File: src/rtl/uninasoc_irq_mapper.sv
`default_nettype none
// ----------------------------------------------------------------------------
// uninasoc_irq_mapper: routes platform interrupt sources onto PLIC lines via an
// elaboration-time table, with per-source level/edge mode and synchroniser.
// Revision: 1.0
// ----------------------------------------------------------------------------
module uninasoc_irq_mapper #(
  parameter int                   NUM_SRC     = 6,
  parameter int                   NUM_LINES   = 32,
  parameter logic [NUM_SRC*8-1:0] SRC_TO_LINE = 48'h06_05_04_03_02_01,
  parameter logic [NUM_SRC-1:0]   EDGE_MASK   = '0,
  parameter int                   SYNC_STAGES = 2
) (
  input  logic                 clock_i,
  input  logic                 reset_i,
  input  logic [NUM_SRC-1:0]   irq_src_i,
  input  logic [NUM_LINES-1:0] line_enable_i,
  input  logic [NUM_LINES-1:0] line_ack_i,
  output logic [NUM_LINES-1:0] plic_irq_o,
  output logic [NUM_SRC-1:0]   src_active_o,
  output logic [NUM_SRC-1:0]   src_missed_o
);

  function automatic bit table_ok();
    for (int i = 0; i < NUM_SRC; i++) begin
      if (int'(SRC_TO_LINE[8*i +: 8]) >= NUM_LINES) return 1'b0;
    end
    return 1'b1;
  endfunction

  if (NUM_SRC > 64 || NUM_SRC < 1) begin : g_chk_num_src
    $error("uninasoc_irq_mapper: NUM_SRC must be in 1..64");
  end
  if (SYNC_STAGES > 3 || SYNC_STAGES < 0) begin : g_chk_sync
    $error("uninasoc_irq_mapper: SYNC_STAGES must be in 0..3");
  end
  if (!table_ok()) begin : g_chk_table
    $error("uninasoc_irq_mapper: SRC_TO_LINE entry out of line range");
  end

  logic [NUM_SRC-1:0]   sync_out;
  logic [NUM_SRC-1:0]   prev_q;
  logic [NUM_SRC-1:0]   pending_q;
  logic [NUM_SRC-1:0]   missed_q;
  logic [NUM_SRC-1:0]   rise;
  logic [NUM_SRC-1:0]   clr;
  logic [NUM_SRC-1:0]   active;
  logic [NUM_LINES-1:0] line_or;
  logic [NUM_LINES-1:0] plic_q;

  if (SYNC_STAGES == 0) begin : g_nosync
    assign sync_out = irq_src_i;
  end else begin : g_sync
    logic [SYNC_STAGES-1:0][NUM_SRC-1:0] chain;

    always_ff @(posedge clock_i) begin
      if (reset_i) begin
        chain <= '0;
      end else begin
        chain[0] <= irq_src_i;
        for (int k = 1; k < SYNC_STAGES; k++) chain[k] <= chain[k-1];
      end
    end

    assign sync_out = chain[SYNC_STAGES-1];
  end

  // Ack on a line clears every edge source whose table entry names that line;
  // line 0 still collects unmapped sources here but is forced low below.
  always_comb begin
    rise    = sync_out & ~prev_q & EDGE_MASK;
    active  = (EDGE_MASK & pending_q) | (~EDGE_MASK & sync_out);
    clr     = '0;
    line_or = '0;
    for (int i = 0; i < NUM_SRC; i++) begin
      for (int l = 0; l < NUM_LINES; l++) begin
        if (int'(SRC_TO_LINE[8*i +: 8]) == l) begin
          clr[i]     = clr[i] | line_ack_i[l];
          line_or[l] = line_or[l] | active[i];
        end
      end
    end
    line_or[0] = 1'b0;
  end

  always_ff @(posedge clock_i) begin
    if (reset_i) begin
      prev_q    <= '0;
      pending_q <= '0;
      missed_q  <= '0;
      plic_q    <= '0;
    end else begin
      prev_q    <= sync_out;
      pending_q <= rise | (pending_q & ~clr);
      missed_q  <= (rise & pending_q) | (missed_q & ~clr);
      plic_q    <= line_or & line_enable_i;
    end
  end

  assign plic_irq_o   = plic_q;
  assign src_active_o = active;
  assign src_missed_o = missed_q;

endmodule
`default_nettype wire

File: config.mk
export PLATFORM = asap7
export DESIGN_NAME = uninasoc_irq_mapper
export DESIGN_NICKNAME = d
export VERILOG_FILES = /design/src/rtl/uninasoc_irq_mapper.sv
export SDC_FILE = /design/constraint.sdc
export NUM_CORES = 1
export LEC_CHECK = 0
export BUFFER_PORTS_ARGS = -buffer_cell BUFx2_ASAP7_75t_R
export CAP_MARGIN = 20
export CORE_MARGIN = 1.2
export CORE_UTILIZATION = 35
export CORNER = BC
export CTS_CLUSTER_SIZE = 40
export DETAILED_ROUTE_END_ITERATION = 6
export PLACE_DENSITY = 0.88
export SYNTH_ARGS = -nofsm -noshare
export SYNTH_HDL_FRONTEND = slang
export SYNTH_SLANG_ARGS = --single-unit
File: constraint.sdc
# times in ps, capacitances in fF
create_clock -name clock_i -period 107 [get_ports clock_i]
set_input_delay 10.7 -clock clock_i [delete_from_list [all_inputs] [get_ports clock_i]]
set_output_delay 10.7 -clock clock_i [all_outputs]
set_load 10 [all_outputs]
Yosys cells after proc, flatten, opt, wreduce, memory -nomap -nowiden
Index checks and enable logic that the tools add are counted.
Widths: inputs -> output; s select.
{"block": "classes", "bitwise_logic": 3}
{"operator": "$and 7x32->32", "n": 1}
{"operator": "$and 6x6->6", "n": 1}
{"operator": "$not 6->6", "n": 1}
{"block": "word_totals", "register_bits": 50, "elab_cells": 7}

Longest topological paths before layout
Gate-level depths: netlist of the first run.
{"block": "depth", "ltp_word": 2, "mapped_depth": 3, "ltp_nobuf": 2}

Least setup slack after synthesis of the first run
Ideal clock, no wire load.
{"block": "synth_timing", "kind": "register to output", "from": "reg missed_q[0] (netlist: src_missed_o[0])", "to": "out src_missed_o[0]", "arrival_time_ps": 67.3, "setup_slack_ps": 29.0, "n_path_buf": 0, "stages_incl_launch_ff": 2, "path_cell_list": "DFFHQNx1 -> INVx1"}
{"element": "start: declaration", "line": "44", "text": "logic [NUM_SRC-1:0] missed_q;"}
{"element": "start signal: assignment", "line": "95", "text": "missed_q <= (rise & pending_q) | (missed_q & ~clr);"}
{"element": "end: declaration", "line": "21", "text": "output logic [NUM_SRC-1:0] src_missed_o"}
No word-level cell between the ends.

Worst setup path after layout of the first run
{"block": "layout_timing", "from": "reg missed_q[1] (netlist: src_missed_o[1])", "to": "out src_missed_o[1]"}
No word-level cell between the ends.

==> results of run 1 <==
==> report_power, final <==
part / switching [mW] / internal [mW]
sequential: 0.00381 / 0.343
combinational: 0.115 / 0.0546
clock: 0.0939 / 0.0386
==> worst max-delay path by stage <==
stage | end | slack (ps) | cells past startpoint
floorplan | src_missed_o[0] | 29 | 1
global placement | plic_irq_o[4]$_SDFF_PP0_ | 21 | 3
detailed placement | plic_irq_o[1]$_SDFF_PP0_ | 20 | 3
CTS | src_missed_o[5] | -10 | 2
global route | src_missed_o[4] | -14 | 2
finish | src_missed_o[1] | -10 | 2
==> synth_stat cells (all sizes together) <==
master / n
AND2: 6
NOR2: 6
DFFHQN: 24
INV: 25
BUF: 34
OR3: 6
TIELO: 1
AND3: 6
==> worst register-to-register path: stages, from the launching register on <==
cell and delay [ps]:
DFFHQNx1 41, INVx2 10, BUFx3 13, BUFx3 11
AND3x1 16
==> kinds of logic (layout without fill, tap and decap cells) <==
| group | after synthesis | count (layout) |
|---|---|---|
| buf+inv | 59 | 111 |
| flops | 24 | 24 |
| other cells | 1 | 26 |
| simple gates | 24 | 24 |
==> registers in the layout (all words and copies together), names as in the netlist <==
register and flops:
src_active_o 6, src_missed_o 6, plic_irq_o 6, g_sync.chain 6
==> repair_timing <==
item	in CTS	in global routing
endpoints found under the hold margin	18	0
setup endpoints to repair	18	18
setup buffers	1	2
hold buffers	42	0
resized for setup	55	3
==> routing by layer <==
metal	track usage, %	up-vias	share of wire, %
M7	0	-	0
M6	0	0	0
M5	4.012	0	16
M4	2.426	44	12
M3	10.77	71	48
M2	5.693	420	23
M1	-	404	-
==> layout make-up <==
cell class,count,area share [%]
Timing Repair Buffer,83,36.51
Inverter,25,6.026
Clock buffer,3,1.076
Tie cell,26,5.595
Multi-Input combinational cell,24,10.33
Sequential cell,24,34.43
Tap cell,42,6.026
==> results.json, run 1 <==
{
  "hold_path.class": "in -> reg",
  "dr_wl_m3_um": 129,
  "route.m4.wl_um": 32,
  "status": "finished with violations",
  "cts_tree": "built",
  "synth_xor_xnor_area_share_pct": 0,
  "num_vias": 939,
  "power_mw": 0.6492,
  "routedWlPerCell_um": 1.189,
  "cts_buffers": 3,
  "multi_input_area_um2": 2.100,
  "dp_hpwl_um": 183.4,
  "grt_pass1_vias": 1034,
  "ant_nets": 0,
  "area_delta_synth_final_pct": 57.16,
  "ys_warn_count": 1,
  "synth.distinct_cells": 10,
  "worstMarginPinSlew_ps": 31.84,
  "rsz0062_at_grt": "true",
  "maxSlewHeadroom_pct": 90.05,
  "ys_seq_area_share_pct": 54.11,
  "final_common_cell": "BUFx2",
  "crit_fanout": 2,
  "fmax_ghz": 8.538,
  "path_buf_inv": 2,
  "gp_congestion": 0.4843,
  "drive_above_1_share_pct": 54.59,
  "seq_area_um2": 6.998,
  "placed_area_um2": 15.41,
  "fin_setup_tns_ps": -115.0,
  "min_period_ps": 117.1,
  "firstDrtPassIters": 2,
  "holdPathStages": 3,
  "portBuffers": 37,
  "design_area_um2": 20.32,
  "dp.cells": 179,
  "hold_path_end": "src_active_o[1]$_SDFF_PP0_",
  "synth.top_cell.area_share_pct": 54.11,
  "placementRows": 21,
  "violations": "negative setup slack",
  "cts_max_level": 1,
  "cts_sinks": 24,
  "drcViolationCount": 0,
  "viasPerCell": 4.137,
  "pre_cts_ws_ps": 19.78,
  "fin_nets": 259,
  "grt_max_degree": 13,
  "setup_viol": 18,
  "clockBufferDepth": 2,
  "r2r-start": "src_active_o[2]$_SDFF_PP0_",
  "critPathRequiredTime_ps": 96,
  "synth_comb_area_leader": "buffers and inverters",
  "track_usage_pct": 4.652,
  "die_h_um": 8.478,
  "initial_utilization_pct": 38.05,
  "synth.avg_cell_area_um2": 0.1197,
  "wl_um": 270,
  "die_x_um": 8.478,
  "synth-seq-cells": 24,
  "clk_root_buffer_cell": "BUFx2",
  "path_clk_slew_ps": 27,
  "power_density_mw_per_mm2": 31940,
  "diodes": 0,
  "end_kind": "output pin",
  "slowest_stage": "DFFHQNx1",
  "clk_latency_ps": 34,
  "ir_worst_vdd_v": 0.007166,
  "wl_m2_um": 63,
  "r2r_end": "plic_irq_o[3]$_SDFF_PP0_",
  "whs_ps": 5.426,
  "die_area_um2": 71.88,
  "yosys.area_share.simple_pct": 16.23,
  "fin_cells": 227,
  "p_leak_nw": 12.90,
  "finalWorstSetupSlack_ps": -10.12,
  "fin_crit_sh_pct": 109.5,
  "fin_worst_skew_ps": 0.4165,
  "io_pins": 116,
  "synth_area_leaders": "DFFHQNx1 54%, BUFx2 18%, INVx1 6.8%, AND2x2 4.1%, AND3x1 4.1%",
  "cp.arrival_ps": 106,
  "startpoint": "src_missed_o[1]$_SDFF_PP0_",
  "synth_compound_area_share_pct": 0,
  "core-area_um2": 33.99,
  "startpoint_type": "flip-flop",
  "maxCapViolCount": 0,
  "hold_violations": 0,
  "synth_area_leader_cell": "DFFHQNx1",
  "r2r_cells": 4,
  "grt_pass1_wl_um": 399,
  "nFillCells": 193,
  "cpPeakStageDelay_ps": 41,
  "overflow": 0,
  "synthCells": 108,
  "r2r_slack_ps": 11,
  "synth_area_um2": 12.93,
  "crit_type": "reg -> out",
  "utilization_pct": 59.80,
  "synthAdderAreaFrac_pct": 0,
  "drv_slew": 0,
  "crit_family": "flip-flops",
  "worstHoldStart": "reset_i",
  "final_cell_mix": "64 x BUFx2, 26 x TIELOx1, 24 x DFFHQNx1",
  "path_cells": "INVx1, BUFx6f",
  "drt_iter0_drc": 16
}
Power figures use the tool's default switching activity.
==> inputs of run 2 (changes only) <==
Settings changed: ABC_AREA set to 1, CORE_UTILIZATION 35 to 38, PLACE_DENSITY 0.88 to unset, PLACE_DENSITY_LB_ADDON set to 0.15.
==> results.json, run 2 <==
{
  "wl_um": 259,
  "cts_sinks": 24,
  "p_leak_nw": 13.89,
  "cts_tree": "built",
  "end_kind": "output pin",
  "whs_ps": 0.8697,
  "power_mw": 0.6774,
  "die_h_um": 8.762,
  "synth_common_cells": "32 x BUFx2, 30 x INVx1, 24 x DFFHQNx1, 10 x NOR2x1, 8 x NOR3x2",
  "io_pins": 116,
  "post-synth-top-count-cell": "BUFx2",
  "synth_area_leader_cell": "DFFHQNx1",
  "cts_buffers": 3,
  "drv_slew": 0,
  "synth.avg_cell_area_um2": 0.1349,
  "synth.top_cell.area_share_pct": 45.50,
  "pre_cts_ws_ps": 22.50,
  "num_vias": 960,
  "hold_path.class": "in -> reg",
  "portBuffers": 37,
  "synthCells": 114,
  "synth.distinct_cells": 10,
  "critPathRequiredTime_ps": 96,
  "ant_nets": 0,
  "crit_fanout": 2,
  "fin_crit_sh_pct": 110.0,
  "ys.flop_type": "DFFHQNx1",
  "die_x_um": 8.762,
  "fin_worst_skew_ps": 2.531,
  "die_area_um2": 76.77,
  "track_usage_pct": 4.525,
  "cp.arrival_ps": 107,
  "viasPerCell": 3.934,
  "maxCapViolCount": 0,
  "worstMarginPinSlew_ps": 31.26,
  "finalWorstSetupSlack_ps": -10.72,
  "crit_type": "reg -> out",
  "diodes": 0,
  "maxSlewHeadroom_pct": 90.23,
  "drive_above_1_share_pct": 52.53,
  "placementRows": 23,
  "worstHoldStart": "reset_i",
  "violations": "negative setup slack",
  "core-area_um2": 39.23,
  "min_period_ps": 117.7,
  "synth_area_um2": 15.38,
  "dp_hpwl_um": 198.8,
  "initial_utilization_pct": 39.20,
  "status": "finished with violations",
  "synth_area_leaders": "DFFHQNx1 45%, BUFx2 15%, NOR3x2 15%, INVx1 8.5%, NOR2x1 5.7%",
  "startpoint_type": "flip-flop",
  "ys_seq_area_share_pct": 45.50,
  "firstDrtPassIters": 3,
  "clk_latency_ps": 35,
  "grt_pass1_vias": 1102,
  "rsz0062_at_grt": "true",
  "area_delta_synth_final_pct": 52.80,
  "ys_warn_count": 1,
  "fin_nets": 272,
  "final_cell_mix": "60 x BUFx2, 30 x INVx1, 26 x TIELOx1",
  "fmax_ghz": 8.494,
  "startpoint": "src_active_o[4]$_SDFF_PP0_",
  "cts_max_level": 1,
  "setup_viol": 18,
  "clockBufferDepth": 2,
  "drt_iter0_drc": 8,
  "path_clk_slew_ps": 27,
  "grt_pass1_wl_um": 439,
  "power_density_mw_per_mm2": 28820,
  "routedWlPerCell_um": 1.061,
  "grt_max_degree": 13,
  "overflow": 0,
  "hold_violations": 0,
  "r2r-start": "src_missed_o[0]$_SDFF_PP0_",
  "gp_congestion": 0.5041,
  "synth-seq-cells": 24,
  "drcViolationCount": 0,
  "synth-async-reset-ratio_pct": 0,
  "clk_root_buffer_cell": "BUFx2",
  "final_common_cell": "BUFx2",
  "ir_worst_vdd_v": 0.009294
}
==> run 2: cells by family after synthesis <==
group | synth area share, %
buffers and inverters | 27.30
DFF | 45.50
and+or+nand+nor | 26.92
other | 0.2844
==> run 2: report_power, final <==
part	internal (mW)	total (mW)	switching, mW
logic	0.0624	0.196	0.133
clock network	0.0386	0.134	0.0955
registers	0.343	0.348	0.00424
==> run 2: layout make-up <==
cell class | count | area [um^2]
timing repair buffer | 91 | 8.354
fill | 217 | 15.73
sequential | 24 | 6.998
inverter | 30 | 1.312
tie | 26 | 1.137
tap | 46 | 1.341
multi-input combinational | 24 | 4.141
clock buffer | 3 | 0.2187
==> run 2: repair_timing <==
item	in CTS	in global routing
hold buffers	38	0
setup buffers	4	1
pin swaps	0	0
hold endpoints to repair	21	0
endpoints found under the setup margin	18	18
resized for setup	54	0
==> run 2: worst paths after layout <==
kind / endpoint / slack (ps) / depth (start not counted)
setup reg to reg: src_missed_o[0]$_SDFF_PP0_ / 23 / 3
hold / removal: src_active_o[1]$_SDFF_PP0_ / 0.9 / 3
setup / recovery: src_active_o[4] / -11 / 2
hold reg to reg: src_active_o[3]$_SDFF_PP0_ / 33 / 1
==> run 2: stage by stage <==
| step | setup TNS (ps) | util (%) | cells | cell area [um^2] |
|---|---|---|---|---|
| final | -138.7 | 59.90 | 244 | 23.50 |
| after global routing | -234.3 | 59.90 | 244 | 23.50 |
| after CTS | -160.5 | 59.68 | 243 | 23.42 |
| after detailed placement | 0 | 47.83 | 198 | 18.76 |
| after global placement | 0 | 47.83 | 198 | 18.76 |
| after floorplan | 0 | - | 139 | 16.48 |
==> run 2: metal layers <==
metal	track usage, %	wire length [um]	vias to the layer above
M7	0	0	-
M6	0	0	0
M5	3.724	30	0
M4	1.546	27	36
M3	10.05	129	67
M2	6.872	71	435
M1	-	-	422
==> run 2: worst max-delay path: stages, from the launching register on <==
cell	delay [ps]
DFFHQNx1	42
INVx1	11
BUFx6f	17
==> inputs of run 3 (changes only) <==
Settings changed: CORE_UTILIZATION 38 to 34.
Clock period 107 ps to 95 ps, I/O delays scaled along.
==> results.json, run 3 (same netlist as run 2, synthesis figures left out) <==
{
  "status": "finished with violations",
  "violations": "negative setup slack",
  "fmax_ghz": 8.605,
  "ir_worst_vdd_v": 0.006940,
  "fin_worst_skew_ps": 1.755,
  "multi_input_area_um2": 4.141,
  "min_period_ps": 116.2,
  "nFillCells": 232,
  "utilization_pct": 54.34,
  "cts_tree": "built",
  "r2r-start": "src_missed_o[3]$_SDFF_PP0_",
  "die_h_um": 9.126,
  "wl_um": 249,
  "critPathRequiredTime_ps": 86,
  "routedWlPerCell_um": 1.016,
  "die_area_um2": 83.28,
  "track_usage_pct": 3.875,
  "diodes": 0,
  "startpoint_type": "flip-flop",
  "end_kind": "output pin",
  "fin_cells": 245,
  "grt_pass1_wl_um": 425,
  "initial_utilization_pct": 35.74,
  "power_density_mw_per_mm2": 32370,
  "whs_ps": 2.629,
  "r2r_cells": 3,
  "setup_viol": 18,
  "rsz0062_at_grt": "true",
  "portBuffers": 37,
  "cts_max_level": 1,
  "hold_violations": 0,
  "firstDrtPassIters": 2,
  "clk_latency_ps": 34,
  "wl_m2_um": 81,
  "drt_iter0_drc": 1,
  "drcViolationCount": 0,
  "seq_area_um2": 6.998,
  "path_clk_slew_ps": 27,
  "cts_buffers": 3,
  "r2r_slack_ps": 11,
  "area_delta_synth_final_pct": 52.04,
  "clk_root_buffer_cell": "BUFx2",
  "grt_max_degree": 13,
  "dr_wl_m3_um": 119,
  "cts_sinks": 24,
  "overflow": 0,
  "ant_nets": 0,
  "placementRows": 24,
  "grt_pass1_vias": 1095,
  "worstMarginPinSlew_ps": 34.85,
  "cp.arrival_ps": 107,
  "dp.cells": 199,
  "maxSlewHeadroom_pct": 89.11,
  "finalWorstSetupSlack_ps": -21.21,
  "r2r_end": "src_missed_o[3]$_SDFF_PP0_",
  "drive_above_1_share_pct": 52.28,
  "drv_slew": 0,
  "core-area_um2": 43.04,
  "fin_crit_sh_pct": 122.3,
  "die_x_um": 9.126,
  "maxCapViolCount": 0,
  "io_pins": 116,
  "hold_path.class": "in -> reg",
  "crit_fanout": 2,
  "p_leak_nw": 13.83,
  "route.m4.wl_um": 17,
  "crit_type": "reg -> out",
  "num_vias": 948,
  "viasPerCell": 3.869,
  "dp_hpwl_um": 197.9,
  "clockBufferDepth": 2,
  "startpoint": "src_missed_o[1]$_SDFF_PP0_",
  "gp_congestion": 0.4776,
  "final_common_cell": "BUFx2",
  "pre_cts_ws_ps": 5.891,
  "fin_nets": 271,
  "critPathCapture": "src_missed_o[1]",
  "final_cell_mix": "58 x BUFx2, 30 x INVx1, 26 x TIELOx1"
}
[run 3: cell types whose count changed in the layout (fill, tap and decap cells not counted), sizes merged]
cell,before,now
BUF,94,93
[run 3: report_power, final]
group          switching [mW]  internal, mW
registers             0.00466         0.387
clock network           0.106        0.0435
logic                   0.149        0.0672
total                   0.260         0.497
[run 3: what timing repair did]
| action | in CTS | in global routing |
|---|---|---|
| resized for setup | 54 | 0 |
| endpoints found under the setup margin | 18 | 18 |
| setup buffers | 6 | 1 |
| hold endpoints to repair | 18 | 0 |
| hold buffers | 36 | 0 |
[run 3: through the flow]
stage	instance area, um^2	power (mW)	TNS (ps)
finish	23.39	0.7570	-323.7
floorplan	16.48	0.5775	0
detailed placement	18.62	0.5765	0
global route	23.39	0.7800	-407.8
CTS	23.30	0.7633	-341.7
global placement	18.62	0.5762	0
[run 3: worst min path at each step]
stage	startpoint	to	slack (ps)	cells past startpoint
finish	reset_i	plic_irq_o[1]$_SDFF_PP0_	3	3
global route	reset_i	plic_irq_o[1]$_SDFF_PP0_	2	3
CTS	reset_i	plic_irq_o[1]$_SDFF_PP0_	2	3
detailed placement	line_ack_i[6]	src_missed_o[5]$_SDFF_PP0_	21	2
global placement	line_ack_i[6]	src_missed_o[5]$_SDFF_PP0_	20	2
floorplan	line_ack_i[1]	src_missed_o[0]$_SDFF_PP0_	7	1
[run 3: layout make-up]
cell class	instances	area share (%)
Tap cell	48	5.985
Sequential cell	24	29.93
Timing Repair Buffer	90	34.98
Multi-Input combinational cell	24	17.71
Clock buffer	3	0.9352
Inverter	30	5.611
Tie cell	26	4.863
[run 3: metal layers]
metal / GRT usage [%] / part of all wire (%)
M4: 0.8563 / 6.8
M7: 0 / 0
M6: 0 / 0
M5: 3.660 / 12
M3: 7.841 / 48
M2: 6.653 / 33
[run 3: critical path, cell delays in order, from the launching register on]
cell	delay [ps]
DFFHQNx1	42
INVx1	11
BUFx6f	17
